`config.mk`:
```
export PLATFORM = asap7
export DESIGN_NAME = instr_decode_queue
export DESIGN_NICKNAME = d
export VERILOG_FILES = /design/src/rtl/instr_decode_queue_pkg.sv /design/src/rtl/instr_decode_queue_classifier.sv /design/src/rtl/instr_decode_queue.sv
export SDC_FILE = /design/constraint.sdc
export NUM_CORES = 1
export LEC_CHECK = 0
export ABC_AREA = 0
export BUFFER_PORTS_ARGS = -buffer_cell BUFx2_ASAP7_75t_R
export CAP_MARGIN = 40
export CORE_MARGIN = 1.2
export CORE_UTILIZATION = 25
export CORNER = BC
export DETAILED_ROUTE_END_ITERATION = 8
export REMOVE_ABC_BUFFERS = 1
export SLEW_MARGIN = 20
export SYNTH_ARGS = -nofsm -noshare
export SYNTH_HDL_FRONTEND = slang
export SYNTH_HIERARCHICAL = 1
export SYNTH_MINIMUM_KEEP_SIZE = 0
export SYNTH_SLANG_ARGS = --single-unit
```
`constraint.sdc`:
```
# times in ps, capacitances in fF
create_clock -name clk -period 380 [get_ports clk]
set_input_delay 38 -clock clk [delete_from_list [all_inputs] [get_ports clk]]
set_output_delay 38 -clock clk [all_outputs]
set_load 5 [all_outputs]
```
`src/rtl/instr_decode_queue_pkg.sv`:
```
// Shared decode definitions for the instruction decode queue.
// Contents: class bit indices (one-hot position in the class vector),
// opcode/funct encodings, sub-op codes, and a decode-result struct with
// a constructor helper.
package instr_decode_pkg;

   localparam int unsigned CLASS_W = 10;
   localparam int unsigned SUBOP_W = 4;

   // Bit positions within the one-hot class vector
   localparam int unsigned CLS_RRCAL = 0;
   localparam int unsigned CLS_RICAL = 1;
   localparam int unsigned CLS_LM    = 2;
   localparam int unsigned CLS_SM    = 3;
   localparam int unsigned CLS_MD    = 4;
   localparam int unsigned CLS_B     = 5;
   localparam int unsigned CLS_J     = 6;
   localparam int unsigned CLS_NOP   = 7;
   localparam int unsigned CLS_EXT   = 8;
   localparam int unsigned CLS_ILL   = 9;

   // Primary opcodes (instr[31:26])
   localparam logic [5:0] OP_SPECIAL = 6'b000000;
   localparam logic [5:0] OP_JAL     = 6'b000011;
   localparam logic [5:0] OP_BEQ     = 6'b000100;
   localparam logic [5:0] OP_BNE     = 6'b000101;
   localparam logic [5:0] OP_ADDI    = 6'b001000;
   localparam logic [5:0] OP_ANDI    = 6'b001100;
   localparam logic [5:0] OP_ORI     = 6'b001101;
   localparam logic [5:0] OP_LUI     = 6'b001111;
   localparam logic [5:0] OP_LB      = 6'b100000;
   localparam logic [5:0] OP_LH      = 6'b100001;
   localparam logic [5:0] OP_LW      = 6'b100011;
   localparam logic [5:0] OP_SB      = 6'b101000;
   localparam logic [5:0] OP_SH      = 6'b101001;
   localparam logic [5:0] OP_SW      = 6'b101011;
   localparam logic [5:0] OP_EXT     = 6'b111111;

   // Function codes (instr[5:0]) under OP_SPECIAL
   localparam logic [5:0] FN_ADD   = 6'b100000;
   localparam logic [5:0] FN_SUB   = 6'b100010;
   localparam logic [5:0] FN_AND   = 6'b100100;
   localparam logic [5:0] FN_OR    = 6'b100101;
   localparam logic [5:0] FN_SLT   = 6'b101010;
   localparam logic [5:0] FN_SLTU  = 6'b101011;
   localparam logic [5:0] FN_MULT  = 6'b011000;
   localparam logic [5:0] FN_MULTU = 6'b011001;
   localparam logic [5:0] FN_DIV   = 6'b011010;
   localparam logic [5:0] FN_DIVU  = 6'b011011;
   localparam logic [5:0] FN_MFHI  = 6'b010000;
   localparam logic [5:0] FN_MFLO  = 6'b010010;
   localparam logic [5:0] FN_MTHI  = 6'b010001;
   localparam logic [5:0] FN_MTLO  = 6'b010011;
   localparam logic [5:0] FN_JR    = 6'b001000;

   // Sub-op codes (index within class)
   localparam logic [SUBOP_W-1:0] SUB_NONE  = 4'd0;
   localparam logic [SUBOP_W-1:0] SUB_ADD   = 4'd0;
   localparam logic [SUBOP_W-1:0] SUB_SUB   = 4'd1;
   localparam logic [SUBOP_W-1:0] SUB_AND   = 4'd2;
   localparam logic [SUBOP_W-1:0] SUB_OR    = 4'd3;
   localparam logic [SUBOP_W-1:0] SUB_SLT   = 4'd4;
   localparam logic [SUBOP_W-1:0] SUB_SLTU  = 4'd5;
   localparam logic [SUBOP_W-1:0] SUB_ADDI  = 4'd0;
   localparam logic [SUBOP_W-1:0] SUB_ANDI  = 4'd1;
   localparam logic [SUBOP_W-1:0] SUB_ORI   = 4'd2;
   localparam logic [SUBOP_W-1:0] SUB_LUI   = 4'd3;
   localparam logic [SUBOP_W-1:0] SUB_BYTE  = 4'd0;
   localparam logic [SUBOP_W-1:0] SUB_HALF  = 4'd1;
   localparam logic [SUBOP_W-1:0] SUB_WORD  = 4'd2;
   localparam logic [SUBOP_W-1:0] SUB_MULT  = 4'd0;
   localparam logic [SUBOP_W-1:0] SUB_MULTU = 4'd1;
   localparam logic [SUBOP_W-1:0] SUB_DIV   = 4'd2;
   localparam logic [SUBOP_W-1:0] SUB_DIVU  = 4'd3;
   localparam logic [SUBOP_W-1:0] SUB_MFHI  = 4'd4;
   localparam logic [SUBOP_W-1:0] SUB_MFLO  = 4'd5;
   localparam logic [SUBOP_W-1:0] SUB_MTHI  = 4'd6;
   localparam logic [SUBOP_W-1:0] SUB_MTLO  = 4'd7;
   localparam logic [SUBOP_W-1:0] SUB_BEQ   = 4'd0;
   localparam logic [SUBOP_W-1:0] SUB_BNE   = 4'd1;
   localparam logic [SUBOP_W-1:0] SUB_JAL   = 4'd0;
   localparam logic [SUBOP_W-1:0] SUB_JR    = 4'd1;

   typedef struct packed {
      logic [CLASS_W-1:0] cls;
      logic [SUBOP_W-1:0] subop;
   } decode_t;

   function automatic decode_t mk_dec(input int unsigned cls_idx,
                                      input logic [SUBOP_W-1:0] sub);
      decode_t d;
      d.cls          = '0;
      d.cls[cls_idx] = 1'b1;
      d.subop        = sub;
      return d;
   endfunction

endpackage

```
`src/rtl/instr_decode_queue_classifier.sv`:
```
// Purely combinational instruction classifier.
// Ports: instr_i (32-bit raw word) -> class_o (one-hot CLASS_W), subop_o.
// Build option: DECODE_EXT_OP_EN maps opcode 111111 to class EXT; when
// undefined that opcode falls through to ILL.
module instr_classifier
   import instr_decode_pkg::*;
(
   input  logic [31:0]        instr_i,
   output logic [CLASS_W-1:0] class_o,
   output logic [SUBOP_W-1:0] subop_o
);

   logic [5:0] op;
   logic [5:0] funct;
   decode_t    dec;

   assign op    = instr_i[31:26];
   assign funct = instr_i[5:0];

   always_comb begin
      dec = mk_dec(CLS_ILL, SUB_NONE);
      // All-zero word is the canonical NOP and wins over the SPECIAL decode
      if (instr_i == '0) begin
         dec = mk_dec(CLS_NOP, SUB_NONE);
      end else begin
         case (op)
            OP_SPECIAL: begin
               case (funct)
                  FN_ADD:   dec = mk_dec(CLS_RRCAL, SUB_ADD);
                  FN_SUB:   dec = mk_dec(CLS_RRCAL, SUB_SUB);
                  FN_AND:   dec = mk_dec(CLS_RRCAL, SUB_AND);
                  FN_OR:    dec = mk_dec(CLS_RRCAL, SUB_OR);
                  FN_SLT:   dec = mk_dec(CLS_RRCAL, SUB_SLT);
                  FN_SLTU:  dec = mk_dec(CLS_RRCAL, SUB_SLTU);
                  FN_MULT:  dec = mk_dec(CLS_MD, SUB_MULT);
                  FN_MULTU: dec = mk_dec(CLS_MD, SUB_MULTU);
                  FN_DIV:   dec = mk_dec(CLS_MD, SUB_DIV);
                  FN_DIVU:  dec = mk_dec(CLS_MD, SUB_DIVU);
                  FN_MFHI:  dec = mk_dec(CLS_MD, SUB_MFHI);
                  FN_MFLO:  dec = mk_dec(CLS_MD, SUB_MFLO);
                  FN_MTHI:  dec = mk_dec(CLS_MD, SUB_MTHI);
                  FN_MTLO:  dec = mk_dec(CLS_MD, SUB_MTLO);
                  FN_JR:    dec = mk_dec(CLS_J, SUB_JR);
                  default:  ;
               endcase
            end
            OP_ADDI: dec = mk_dec(CLS_RICAL, SUB_ADDI);
            OP_ANDI: dec = mk_dec(CLS_RICAL, SUB_ANDI);
            OP_ORI:  dec = mk_dec(CLS_RICAL, SUB_ORI);
            OP_LUI:  dec = mk_dec(CLS_RICAL, SUB_LUI);
            OP_LB:   dec = mk_dec(CLS_LM, SUB_BYTE);
            OP_LH:   dec = mk_dec(CLS_LM, SUB_HALF);
            OP_LW:   dec = mk_dec(CLS_LM, SUB_WORD);
            OP_SB:   dec = mk_dec(CLS_SM, SUB_BYTE);
            OP_SH:   dec = mk_dec(CLS_SM, SUB_HALF);
            OP_SW:   dec = mk_dec(CLS_SM, SUB_WORD);
            OP_BEQ:  dec = mk_dec(CLS_B, SUB_BEQ);
            OP_BNE:  dec = mk_dec(CLS_B, SUB_BNE);
            OP_JAL:  dec = mk_dec(CLS_J, SUB_JAL);
`ifdef DECODE_EXT_OP_EN
            OP_EXT:  dec = mk_dec(CLS_EXT, SUB_NONE);
`endif
            default: ;
         endcase
      end
   end

   assign class_o = dec.cls;
   assign subop_o = dec.subop;

endmodule

```
`src/rtl/instr_decode_queue.sv`:
```
// Registered decode front-end: classifies fetched instructions at enqueue
// and buffers {instr, pc, class, subop} in a DEPTH-entry FIFO for the D stage.
// Ports: clk, reset (async, active-high), flush;
//   in_valid/in_ready/in_instr/in_pc    - fetch side
//   out_valid/out_ready/out_instr/out_pc/out_class/out_subop - decode side
//   illegal_cnt - saturating count of ILL instructions enqueued.
// Build option: DECODE_EXT_OP_EN (see instr_classifier).
module instr_decode_queue
   import instr_decode_pkg::*;
#(
   parameter int unsigned DEPTH = 4,
   parameter int unsigned PC_W  = 32,
   parameter int unsigned CNT_W = 8
) (
   input  logic               clk,
   input  logic               reset,
   input  logic               flush,
   input  logic               in_valid,
   output logic               in_ready,
   input  logic [31:0]        in_instr,
   input  logic [PC_W-1:0]    in_pc,
   output logic               out_valid,
   input  logic               out_ready,
   output logic [31:0]        out_instr,
   output logic [PC_W-1:0]    out_pc,
   output logic [CLASS_W-1:0] out_class,
   output logic [SUBOP_W-1:0] out_subop,
   output logic [CNT_W-1:0]   illegal_cnt
);

   localparam int unsigned AW       = $clog2(DEPTH);
   localparam logic [AW:0] FULL_CNT = (AW+1)'(DEPTH);

   logic [AW-1:0]      wr_ptr_q, wr_ptr_d;
   logic [AW-1:0]      rd_ptr_q, rd_ptr_d;
   logic [AW:0]        count_q, count_d;
   logic [CNT_W-1:0]   ill_cnt_q, ill_cnt_d;

   logic [31:0]        instr_mem [DEPTH];
   logic [PC_W-1:0]    pc_mem    [DEPTH];
   logic [CLASS_W-1:0] class_mem [DEPTH];
   logic [SUBOP_W-1:0] subop_mem [DEPTH];

   logic [CLASS_W-1:0] in_class;
   logic [SUBOP_W-1:0] in_subop;
   logic               push, pop, wr_en;

   instr_classifier u_classifier (
      .instr_i (in_instr),
      .class_o (in_class),
      .subop_o (in_subop)
   );

   assign in_ready  = (count_q != FULL_CNT);
   assign out_valid = (count_q != '0);
   assign push      = in_valid & in_ready;
   assign pop       = out_valid & out_ready;
   // Flush discards the same-cycle push, so storage is not written either
   assign wr_en     = push & ~flush;

   always_comb begin
      wr_ptr_d  = wr_ptr_q;
      rd_ptr_d  = rd_ptr_q;
      count_d   = count_q;
      ill_cnt_d = ill_cnt_q;
      if (flush) begin
         wr_ptr_d = '0;
         rd_ptr_d = '0;
         count_d  = '0;
      end else begin
         if (push) wr_ptr_d = wr_ptr_q + AW'(1);
         if (pop)  rd_ptr_d = rd_ptr_q + AW'(1);
         case ({push, pop})
            2'b10:   count_d = count_q + (AW+1)'(1);
            2'b01:   count_d = count_q - (AW+1)'(1);
            default: ;
         endcase
         if (push && in_class[CLS_ILL] && (ill_cnt_q != '1))
            ill_cnt_d = ill_cnt_q + CNT_W'(1);
      end
   end

   always_ff @(posedge clk or posedge reset) begin
      if (reset) begin
         wr_ptr_q  <= '0;
         rd_ptr_q  <= '0;
         count_q   <= '0;
         ill_cnt_q <= '0;
      end else begin
         wr_ptr_q  <= wr_ptr_d;
         rd_ptr_q  <= rd_ptr_d;
         count_q   <= count_d;
         ill_cnt_q <= ill_cnt_d;
      end
   end

   // Storage needs no reset: head outputs are masked while the queue is empty
   always_ff @(posedge clk) begin
      if (wr_en) begin
         instr_mem[wr_ptr_q] <= in_instr;
         pc_mem[wr_ptr_q]    <= in_pc;
         class_mem[wr_ptr_q] <= in_class;
         subop_mem[wr_ptr_q] <= in_subop;
      end
   end

   assign out_instr   = out_valid ? instr_mem[rd_ptr_q] : '0;
   assign out_pc      = out_valid ? pc_mem[rd_ptr_q]    : '0;
   assign out_class   = out_valid ? class_mem[rd_ptr_q] : '0;
   assign out_subop   = out_valid ? subop_mem[rd_ptr_q] : '0;
   assign illegal_cnt = ill_cnt_q;

endmodule

```
# --- After elaboration in Yosys (flattened, before gate mapping) ---
# Memory sizes are Yosys's and may differ from the RTL's.
# Index checks and enable logic that the tools add are counted.
totals:
  reg_bits: 15
  elab_cells: 73
  latch_bits: 0
  ram_bits: 312
  n_memories: 4
  input_bits: 69
  mem_bits_ro: 0
  out_inout_bits: 88
op_classes:
  n_shift: 0
  multipliers: 0
  muxes: 15
  n_reduce_logical: 9
  n_eq_ne: 32
  n_lt_le_gt_ge: 0
  addsub: 5
  div_mod_pow: 0
  n_bitwise: 4
memory_table:
  columns: ["name", "words", "word_bits", "rd", "rd_clocked_by_memory_dff", "write_ports", "line_no", "text"]
  rows:
  - ["instr_mem", 4, 32, 1, 0, 1, "instr_decode_queue.sv:39", "logic [31:0] instr_mem [DEPTH];"]
  - ["pc_mem", 4, 32, 1, 0, 1, "instr_decode_queue.sv:40", "logic [PC_W-1:0] pc_mem [DEPTH];"]
  - ["class_mem", 4, 10, 1, 0, 1, "instr_decode_queue.sv:41", "logic [CLASS_W-1:0] class_mem [DEPTH];"]
  - ["subop_mem", 4, 4, 1, 0, 1, "instr_decode_queue.sv:42", "logic [SUBOP_W-1:0] subop_mem [DEPTH];"]
ops:
  columns: ["cell", "count"]
  rows:
  - ["$pmux 14 s15", 1]
  - ["$pmux 14 s14", 1]
  - ["$eq 6x6->1 const B", 12]
  - ["$mux 32", 2]
  - ["$eq 6x5->1 const B", 8]
  - ["$logic_not 32->1", 1]
  - ["$eq 6x4->1 const B", 5]
  - ["$mux 14", 1]
  - ["$eq 6x3->1 const B", 2]
  - ["$mux 10", 1]
  - ["$add 8x1->8 const B", 1]
  - ["$mux 2", 4]
  - ["$ne 8x8->1 const B", 1]
  - ["$eq 6x2->1 const B", 1]
  - ["$logic_not 6->1", 1]
  - ["$pmux 3 s2", 1]
  - ["$reduce_bool 3->1", 2]
  - ["$add 2x1->2 const B", 2]
  - ["$mux 4", 1]
  - ["$reduce_bool 2->1", 2]
  - ["$add 3x1->3 const B", 1]
  - ["$and 1x1->1", 3]
  - ["$mux 3", 1]
  - ["$ne 3x3->1 const B", 1]
  - ["other kinds (7)", 9]

# --- Longest topological paths before layout ---
# Gate-level depths: netlist (run 1).
logic_depth:
  depth_word: 7
  mapped_depth: 10
  mapped_depth_nobuf: 9

# --- Cells and area by module ---
# The synthesis (run 1) kept the hierarchy.
by_module_without_submodules:
  columns: ["module", "seq_area_each_um2", "area_each_um2", "n_inst", "cells_per_inst"]
  rows:
  - ["instr_decode_queue", 96.665, 229.139, 1, 1899]
  - ["instr_classifier", 0.000, 8.486, 1, 92]

# --- Least setup slack after synthesis (run 1) ---
# OpenSTA, ideal clock, no wires.
synth_timing:
  path_type: "input-to-reg"
  start: "input port in_instr[4]"
  end: "register ill_cnt_q[2], in the netlist illegal_cnt[2]"
  setup_time_ps: 14.7
  n_path_buf: 1
  t_required_ps: 365.3
  arrival_time_ps: 235.2
  stages: 9
  setup_slack_ps: 130.2
  cell_sequence: "BUFx6f > OR5x1 > OR4x1 > OR3x1 > AND2x4 > AO21x2 > AND3x1 > AND5x1 > XNOR2x2"
synth_between:
  elab_chain_cells: 7
  elab_cells_between_ends: 22
  classes_between: "eq/ne (15); mux (3); reduce/logical (4)"
synth_rtl:
  columns: ["item", "line_no", "text"]
  rows:
  - ["start: declaration", "instr_decode_queue.sv:20", "input logic [31:0] in_instr,"]
  - ["$eq 6x4->1, or another cell as far along", "instr_decode_queue_classifier.sv:28", "case (funct)"]
  - ["$pmux 14 s15", "instr_decode_queue_classifier.sv:28", null]
  - ["$pmux 14 s14", "instr_decode_queue_classifier.sv:26", "case (op)"]
  - ["$mux 14 *", "instr_decode_queue_classifier.sv:23", "if (instr_i == '0) begin"]
  - ["via in_class[9]", "instr_decode_queue.sv:44", "logic [CLASS_W-1:0] in_class;"]
  - ["$logic_and 1x1->1 * (2 in a row)", "instr_decode_queue.sv:78", "if (push && in_class[CLS_ILL] && (ill_cnt_q != '1))"]
  - ["$reduce_and 2->1 (no source line) *", null, null]
  - ["end signal: assignment", "instr_decode_queue.sv:93", "ill_cnt_q <= ill_cnt_d;"]
  - ["end: declaration", "instr_decode_queue.sv:37", "logic [CNT_W-1:0] ill_cnt_q, ill_cnt_d;"]
# Mark *: on every way through the listed nets, which the timed path passes. The rest lies on a longest branch.
# A chain may end at the register's enable or synchronous reset.

# --- Worst setup path in the final report (run 1) ---
layout_timing:
  start: "register rd_ptr_q[0]"
  end: "output port out_instr[20]"
layout_between:
  elab_chain_cells: 2
layout_rtl:
  columns: ["item", "line_no", "text"]
  rows:
  - ["start: declaration", "instr_decode_queue.sv:35", "logic [AW-1:0] rd_ptr_q, rd_ptr_d;"]
  - ["start signal: assignment", "instr_decode_queue.sv:91", "rd_ptr_q <= rd_ptr_d;"]
  - ["$mem_v2 4x32", null, null]
  - ["$mux 32", "instr_decode_queue.sv:107", "assign out_instr = out_valid ? instr_mem[rd_ptr_q] : '0;"]
  - ["end: declaration", "instr_decode_queue.sv:24", "output logic [31:0] out_instr,"]
# No other way between the ends.

==> results of run 1 <==
## path summary, 6_finish.rpt
path | to | cells after the start | from | slack [ps]
setup / recovery | out_instr[20] | 6 | rd_ptr_q[0] | 34
hold / removal | instr_mem[0][12] | 4 | in_instr[12] | 1
setup reg to reg | instr_mem[3][21] | 5 | count_q[2] | 101
hold reg to reg | class_mem[2][9] | 1 | class_mem[2][9] | 36
max in group asynchronous | rd_ptr_q[1] | 4 | reset | 343
min in group asynchronous | illegal_cnt[2] | 4 | reset | 13
## layer usage
metal / track usage / up-vias
M1: - / 6900
M2: 0.172 / 10021
M3: 0.120 / 885
M4: 0.0147 / 129
M5: 0.0109 / 0
M6: 0 / 0
M7: 0 / -
## where the power goes
| part | switching, mW | total, mW | internal [mW] |
|---|---|---|---|
| sequential | 0.196 | 2.17 | 1.97 |
| combinational | 0.630 | 1.34 | 0.708 |
| clock | 0.513 | 1.15 | 0.636 |
| total | 1.34 | 4.65 | 3.31 |
## sequential cells by signal (all words and copies together) (netlist names)
name / cells
instr_mem: 128
pc_mem: 128
class_mem: 40
subop_mem: 16
illegal_cnt: 8
count_q: 3
rd_ptr_q: 2
wr_ptr_q: 2
## kinds of logic after synthesis
kind of cell / count (synthesis) / share of synthesized area
compound gates: 583 / 0.258
simple gates: 553 / 0.208
buf+inv: 518 / 0.121
flops: 327 / 0.407
xor+xnor: 8 / 0.00540
other cells: 2 / 0.000368
## worst min-delay path: stages
cell    delay, ps
BUFx2          11
BUFx2          16
AND3x1         12
AO21x1         12
## area by class of cell
cell class | instances | area [sq um]
Timing Repair Buffer | 279 | 22.1
Clock inverter | 7 | 1.08
Tap cell | 283 | 8.25
Clock buffer | 29 | 8.34
Multi-Input combinational cell | 1144 | 112
Sequential cell | 327 | 96.7
Fill cell | 4286 | 674
Inverter | 347 | 15.3
Tie cell | 17 | 0.744
## cell usage after synthesis, types with 2 or more instances
library cell and n:
AND2x2 10, AND3x1 93, AND4x1 7, AND5x1 4, AO21x1 87, AO221x1 2, AO32x1 2, AOI211x1 2
AOI21x1 7, BUFx2 139, BUFx3 20, BUFx4f 4, BUFx6f 7, DFFASRHQNx1 15, DFFHQNx1 312, INVx1 343
INVx2 3, NAND2x1 161, NOR2x1 5, NOR2x2 3, NOR3x1 2, OA211x2 159, OA21x2 314, OA31x2 2
OAI21x1 6, OR3x1 247, OR4x1 9, OR4x2 2, OR5x1 5, XNOR2x2 8
## stage by stage
step | instance area, sq um | hold slack, ps | util | setup TNS, ps
after detailed placement | 249 | 36.3 | 0.265 | 0
after global placement | 249 | 36.0 | 0.265 | 0
final | 265 | 1.15 | 0.282 | 0
after global routing | 265 | 0.0616 | 0.282 | 0
after CTS | 264 | 0.0763 | 0.282 | 0
after floorplan | 225 | 33.3 | - | -72801
## what timing repair did
item                                   4_1_cts  5_1_grt
setup endpoints to repair                    0        0
hold buffers                                80        5
endpoints found under the hold margin      239        5
==> results.sh, run 1 <==
export IMPL_status="finished clean"
export IMPL_num_io_pins=157
export IMPL_first_pass_iters=3
export IMPL_syn_instance_count=1991
export IMPL_clk_latency_ps=70
export IMPL_power_density_mw_per_mm2=17600
export IMPL_synth_flop_cell="DFFHQNx1"
export IMPL_drcViolationCount=0
export IMPL_peakVddDrop_uv=4390
export IMPL_synth_cell_types=41
export IMPL_avgRoutedWirePerCell_um=2.57
export IMPL_vias=17935
export IMPL_drive_above_1_share=0.385
export IMPL_num_nets_final=2205
export IMPL_worstHoldPathType="input pin to flip-flop"
export IMPL_grt_max_degree=83
export IMPL_groute_usage_overall=0.0652
export IMPL_crit_top_cell="BUFx6f"
export IMPL_gp_congestion=0.527
export IMPL_cts_tree="built"
export IMPL_stdcell_count=2433
export IMPL_wl_m4_um=487
export IMPL_postCtsSetupBuffers=0
export IMPL_hpwl_mm=3.68
export IMPL_worst_setup_path_type="flip-flop to primary output"
export IMPL_endpoint_kind="primary output"
export IMPL_core_sq_um=939
export IMPL_layout_common_cells="343 x INVx1, 314 x OA21x2, 312 x DFFHQNx1, 244 x OR3x1, 243 x BUFx2"
export IMPL_finalWirelength_mm=6.26
export IMPL_synth_top_area_frac=0.383
export IMPL_worst_pin_slew_ps=170
export IMPL_cap_violations=0
export IMPL_drtIter0Drc=338
export IMPL_maxSlewHeadroom=0.469
export IMPL_synth_area_sq_um=238
export IMPL_synthArstFlopShare=0.0459
export IMPL_syn_avg_cell_area_sq_um=0.119
export IMPL_drt_m2_wl_mm=2.89
export IMPL_m3_length_mm=2.74
export IMPL_post_place_ws_ps=88.1
export IMPL_final_setup_viol_count=0
export IMPL_via_per_inst=7.37
export IMPL_clk_path_buf_depth=3
export IMPL_ys_ff_latch=327
export IMPL_drv_slew=0
export IMPL_grt_pass1_vias=15467
export IMPL_fp_dieArea_sq_mm=0.00110
export IMPL_crit_chain="BUFx6f, BUFx6f, NAND2x1, OA211x2, OA21x2, BUFx2"
export IMPL_p_leak_nw=163
export IMPL_yosysSeqAreaShare=0.407
export IMPL_numClockSinks=327
export IMPL_clock_fmax_mhz=2890
export IMPL_crit_arrival_ps=308
export IMPL_setup_ws_ps=33.6
export IMPL_h_tree_depth=1
export IMPL_cts_buffers=20
export IMPL_yosys_area_top_type="DFFHQNx1"
export IMPL_critPathLaunchType="flip-flop"
export IMPL_die_h_um=33.2
export IMPL_routed_top_layer="M5"
export IMPL_rsz0062_at_grt="false"
export IMPL_cp_slowest_stage_delay_ps=50
export IMPL_crit_family="buffers and inverters"
export IMPL_grt_pass1_wl_mm=9.15
export IMPL_initial_core_util=0.253
export IMPL_antenna_left=0
export IMPL_clock_skew_ps=6.30
export IMPL_hold_viol=0
export IMPL_path_max_fanout=63
export IMPL_cts_resized=0
export IMPL_antenna_cells=0
export IMPL_period_needed_ps=346
export IMPL_row_count=113
export IMPL_placed_cells=2312
export IMPL_cp_required_ps=342
export IMPL_final_common_cell="INVx1"
export IMPL_yosysWarningCount=33
export IMPL_ys_top_cells_by_area="DFFHQNx1 38%, OA21x2 13%, OR3x1 9.1%, OA211x2 7.8%, INVx1 6.3%"
export IMPL_root_buffer="BUFx8"
export IMPL_portBuffers=156
export IMPL_crit_buf_inv=3
export IMPL_fp_dieW_um=33.2
export IMPL_area_delta_synth_final_pct=11.4
export IMPL_crit_path_top_delay_cell="DFFASRHQNx1"
export IMPL_clkTransAtPathRegs_ps=18
export IMPL_power_mw=4.65
export IMPL_overflow=0
export IMPL_timing_final_crit_share=0.911
No activity file was read; power rests on OpenSTA's default activity.
==> run 2, diff against run 1 <==
==> constraint.sdc (replaced) <==
# times in ps, capacitances in fF
create_clock -name clk -period 390 [get_ports clk]
set_input_delay 39 -clock clk [delete_from_list [all_inputs] [get_ports clk]]
set_output_delay 39 -clock clk [all_outputs]
set_load 5 [all_outputs]
==> run 2 against run 1 <==
  * Non-clock buffer count is 2 higher
  * Worst hold slack better by 2.3 ps
  * Routed wire length is 0.40% lower
  * Largest cell class unchanged
  * Sequential share of layout area about the same
==> results.sh, run 2 (same netlist as run 1, synthesis figures left out) <==
export IMPL_path_max_fanout=68
export IMPL_maxSlewHeadroom=0.241
export IMPL_clk_path_buf_depth=3
export IMPL_root_buffer="BUFx8"
export IMPL_crit_arrival_ps=323
export IMPL_intPower_mw=3.24
export IMPL_num_io_pins=157
export IMPL_drv_slew=0
export IMPL_postCtsSetupBuffers=0
export IMPL_fp_dieArea_sq_mm=0.00110
export IMPL_antenna_left=0
export IMPL_groute_usage_overall=0.0653
export IMPL_clk_latency_ps=69
export IMPL_clock_skew_ps=6.89
export IMPL_drive_above_1_share=0.386
export IMPL_cap_violations=0
export IMPL_hpwl_mm=3.66
export IMPL_final_setup_viol_count=0
export IMPL_overflow=0
export IMPL_fin_area_sq_um=265
export IMPL_clkTransAtPathRegs_ps=16
export IMPL_peakVddDrop_uv=4160
export IMPL_worst_pin_slew_ps=243
export IMPL_p_switching_mw=1.30
export IMPL_drtIter0Drc=288
export IMPL_whs_ps=3.50
export IMPL_critPathLaunchType="flip-flop"
export IMPL_area_delta_synth_final_pct=11.3
export IMPL_register_area_sq_um=96.7
export IMPL_cp_required_ps=351
export IMPL_timing_final_crit_share=0.928
export IMPL_status="finished clean"
export IMPL_post_route_util=0.282
export IMPL_fill_cells=4267
export IMPL_grt_pass1_wl_mm=9.15
export IMPL_worstHoldPathType="input pin to flip-flop"
export IMPL_multi_input_area_sq_um=112
export IMPL_finalWirelength_mm=6.23
export IMPL_power_density_mw_per_mm2=17100
export IMPL_avgRoutedWirePerCell_um=2.56
export IMPL_period_needed_ps=362
export IMPL_cts_buffers=20
export IMPL_grt_max_degree=89
export IMPL_endpoint_kind="primary output"
export IMPL_dpl_instance_area_sq_um=249
export IMPL_post_place_ws_ps=97.7
export IMPL_rsz0062_at_grt="false"
export IMPL_p_comb_frac=0.287
export IMPL_num_nets_final=2207
export IMPL_core_sq_um=939
export IMPL_drcViolationCount=0
export IMPL_die_h_um=33.2
export IMPL_layout_common_cells="342 x INVx1, 314 x OA21x2, 312 x DFFHQNx1, 247 x BUFx2, 244 x OR3x1"
export IMPL_via_per_inst=7.26
export IMPL_tns_ps=0
export IMPL_fp_dieW_um=33.2
export IMPL_top_regs="instr_mem: 128 flops, pc_mem: 128 flops, class_mem: 40 flops"
export IMPL_h_tree_depth=1
export IMPL_power_frac_clock=0.247
export IMPL_grt_pass1_vias=15315
export IMPL_first_pass_iters=4
export IMPL_vias=17680
export IMPL_cts_tree="built"
export IMPL_row_count=113
export IMPL_gp_congestion=0.524
export IMPL_numClockSinks=327
export IMPL_antenna_cells=0
export IMPL_final_common_cell="INVx1"
export IMPL_setup_ws_ps=28.0
export IMPL_initial_core_util=0.253
export IMPL_hold_viol=0
export IMPL_clock_fmax_mhz=2760
export IMPL_p_leak_nw=162
export IMPL_portBuffers=156
export IMPL_seqPwrFrac=0.466
export IMPL_worst_setup_path_type="flip-flop to primary output"
export IMPL_sw_frac_of_total=0.286
-- run 2: cell types whose count changed in the layout (fill, tap and decap cells not counted), moves of 2 or more --
cell	delta
BUFx3	+5
BUFx2	+4
BUFx6f	-6
CKINVDCx8	+2
-- run 2: stage by stage --
| stage | total power, mW | instances |
|---|---|---|
| 4_1_cts | 4.56 | 2434 |
| 5_1_grt | 4.68 | 2435 |
| 3_3_place_gp | 3.43 | 2311 |
| 2_1_floorplan | 3.37 | 1835 |
| 3_5_place_dp | 3.43 | 2311 |
| 6_report | 4.53 | 2435 |
-- run 2: routing by layer --
layer / wire length [um] / GRT usage / vias to the layer above
M1: - / - / 6904
M2: 2840 / 0.173 / 9794
M3: 2770 / 0.122 / 865
M4: 495 / 0.0134 / 117
M5: 122 / 0.00998 / 0
M6: 0 / 0 / 0
M7: 0 / 0 / -
-- run 2: layout make-up --
cell class	instances	share of cell area
Multi-Input combinational cell	1144	0.425
Sequential cell	327	0.365
Timing Repair Buffer	281	0.0826
Inverter	347	0.0577
Clock buffer	31	0.0322
Tap cell	283	0.0312
Clock inverter	5	0.00336
Tie cell	17	0.00281
-- run 2: final timing paths --
kind | startpoint | endpoint | slack (ps) | cells after the start
worst max-delay path | rd_ptr_q[0] | out_instr[4] | 28 | 5
min in group asynchronous | reset | illegal_cnt[2] | 15 | 4
max in group asynchronous | reset | rd_ptr_q[0] | 351 | 4
worst min register to register | class_mem[2][9] | class_mem[2][9] | 38 | 1
worst max register to register | count_q[2] | subop_mem[1][3] | 101 | 5
worst min-delay path | in_pc[26] | pc_mem[0][26] | 3 | 4
-- run 2: repair_timing --
| action | 4_1_cts | 5_1_grt |
|---|---|---|
| hold buffers | 87 | 1 |
| gates resized for setup | 0 | 0 |
| hold endpoints to repair | 234 | 1 |
-- run 2: worst max-delay path: stages (launching register included) --
cell and delay (ps):
DFFASRHQNx1 71, BUFx6f 32, NAND2x1 34, OA211x2 25, OA21x2 16, BUFx2 19
-- run 2: power groups by stage --
stage	logic (mW)	clock network (mW)	registers, mW
2_1_floorplan	1.19	0	2.18
3_3_place_gp	1.27	0	2.15
3_5_place_dp	1.28	0	2.16
4_1_cts	1.30	1.14	2.12
5_1_grt	1.37	1.17	2.13
6_report	1.30	1.12	2.11
==> run 3, diff against run 2 <==
--- a/config.mk
+++ b/config.mk
@@ -11,8 +11,8 @@
 export CORE_MARGIN = 1.2
 export CORE_UTILIZATION = 25
 export CORNER = BC
+export CTS_CLUSTER_DIAMETER = 10
 export DETAILED_ROUTE_END_ITERATION = 8
-export REMOVE_ABC_BUFFERS = 1
 export SLEW_MARGIN = 20
 export SYNTH_ARGS = -nofsm -noshare
 export SYNTH_HDL_FRONTEND = slang
==> run 3 against run 2 <==
  * Die area unchanged
  * Via count up 2.2%
  * Worst hold slack better by 1.3 ps
  * Sequential share of layout area down 0.30 points
  * Non-clock buffer count up 17
  * Fmax down 0.44%
  * Register-to-register slack better by 6 ps
  * Clock power about the same
  * Critical path type unchanged
==> results.sh, run 3 (same netlist as run 1, synthesis figures left out) <==
export IMPL_overflow=0
export IMPL_clkTransAtPathRegs_ps=14
export IMPL_drcViolationCount=0
export IMPL_worst_setup_path_type="flip-flop to primary output"
export IMPL_clock_skew_ps=8.55
export IMPL_cp_slowest_stage_delay_ps=49
export IMPL_clock_fmax_mhz=2750
export IMPL_gp_congestion=0.538
export IMPL_status="finished clean"
export IMPL_vias=18063
export IMPL_top_regs="instr_mem: 128 flops, pc_mem: 128 flops, class_mem: 40 flops"
export IMPL_cts_buffers=22
export IMPL_crit_arrival_ps=325
export IMPL_cts_resized=0
export IMPL_power_density_mw_per_mm2=17000
export IMPL_crit_top_cell="BUFx6f"
export IMPL_hold_viol=0
export IMPL_cts_hold_buf=105
export IMPL_peakVddDrop_uv=4660
export IMPL_worstHoldPathType="input pin to flip-flop"
export IMPL_num_io_pins=157
export IMPL_cap_violations=0
export IMPL_via_per_inst=7.36
export IMPL_worst_pin_slew_ps=176
export IMPL_grt_pass1_wl_mm=9.36
export IMPL_p_leak_nw=163
export IMPL_groute_usage_overall=0.0667
export IMPL_drive_above_1_share=0.391
export IMPL_cp_required_ps=351
export IMPL_hpwl_mm=3.82
export IMPL_final_common_cell="INVx1"
export IMPL_numClockSinks=327
export IMPL_initial_core_util=0.253
export IMPL_portBuffers=156
export IMPL_first_pass_iters=4
export IMPL_crit_path_top_delay_cell="DFFASRHQNx1"
export IMPL_period_needed_ps=364
export IMPL_postCtsSetupBuffers=0
export IMPL_drv_slew=0
export IMPL_h_tree_depth=1
export IMPL_rsz0062_at_grt="false"
export IMPL_grt_max_degree=125
export IMPL_row_count=113
export IMPL_clk_path_buf_depth=3
export IMPL_drtIter0Drc=405
export IMPL_critPathLaunchType="flip-flop"
export IMPL_cts_tree="built"
export IMPL_grt_pass1_vias=15678
export IMPL_maxSlewHeadroom=0.451
export IMPL_endpoint_kind="primary output"
export IMPL_crit_chain="BUFx6f, BUFx6f, NAND2x1, OA211x2, OA21x2, BUFx2"
export IMPL_finalWirelength_mm=6.39
export IMPL_clk_latency_ps=73
export IMPL_antenna_left=0
export IMPL_antenna_cells=0
export IMPL_die_h_um=33.2
export IMPL_path_max_fanout=46
export IMPL_fp_dieArea_sq_mm=0.00110
export IMPL_root_buffer="BUFx8"
export IMPL_layout_common_cells="342 x INVx1, 314 x OA21x2, 312 x DFFHQNx1, 265 x BUFx2, 244 x OR3x1"
export IMPL_post_route_util=0.284
export IMPL_area_delta_synth_final_pct=12.2
export IMPL_num_nets_final=2226
export IMPL_timing_final_crit_share=0.932
export IMPL_final_setup_viol_count=0
export IMPL_tns_ps=0
export IMPL_core_sq_um=939
export IMPL_fp_dieW_um=33.2
export IMPL_avgRoutedWirePerCell_um=2.61
run 3: cell count changes in the layout (fill, tap and decap cells not counted), sizes merged:
cell,delta
INV,-2
BUF,+16
CKINVDC,+4
run 3: layer usage:
layer  GRT usage  vias to the layer above  part of all wire  wire [um]
M7             0                        -                 0          0
M5        0.0114                        0             0.028        177
M1             -                     6942                 -          -
M2         0.165                    10048              0.43       2720
M4        0.0127                      139             0.073        468
M6             0                        0                 0          0
M3         0.134                      934              0.47       3020
run 3: cell type report:
class	instances	area, sq um
inverter	347	15.3
fill	4176	672
tap	283	8.25
sequential	327	96.7
multi-input combinational	1144	112
clock inverter	7	2.32
clock buffer	30	7.81
tie	17	0.744
timing repair buffer	298	23.3
run 3: metrics by stage:
step | setup slack [ps] | power [mW] | instance area (sq um) | std cells | hold slack [ps]
2_1_floorplan | 139 | 3.26 | 238 | 2006 | 34.3
3_3_place_gp | 99.0 | 3.45 | 249 | 2310 | 37.7
3_5_place_dp | 98.2 | 3.44 | 249 | 2310 | 37.5
4_1_cts | 46.7 | 4.57 | 266 | 2452 | 0.187
5_1_grt | 28.2 | 4.69 | 267 | 2453 | 0.500
6_report | 26.4 | 4.55 | 267 | 2453 | 4.78
run 3: power breakdown:
group | internal, mW | total (mW) | switching [mW]
registers | 1.92 | 2.11 | 0.193
clock network | 0.584 | 1.11 | 0.528
logic | 0.691 | 1.32 | 0.631
run 3: worst max-delay path: cells and delay by family (launching register included):
family	cells	cell delay, ps
compound gates	2	39
flops	1	49
buf+inv	3	78
simple gates	1	29
run 3: final timing paths:
| check | startpoint | endpoint | slack (ps) | depth (start not counted) |
|---|---|---|---|---|
| max | rd_ptr_q[0] | out_instr[24] | 26 | 6 |
| min | in_pc[22] | pc_mem[0][22] | 5 | 4 |
| max reg2reg | count_q[2] | instr_mem[2][16] | 107 | 6 |
| min reg2reg | class_mem[2][9] | class_mem[2][9] | 38 | 1 |
| max in group asynchronous | reset | rd_ptr_q[1] | 352 | 4 |
| min in group asynchronous | reset | illegal_cnt[3] | 11 | 4 |
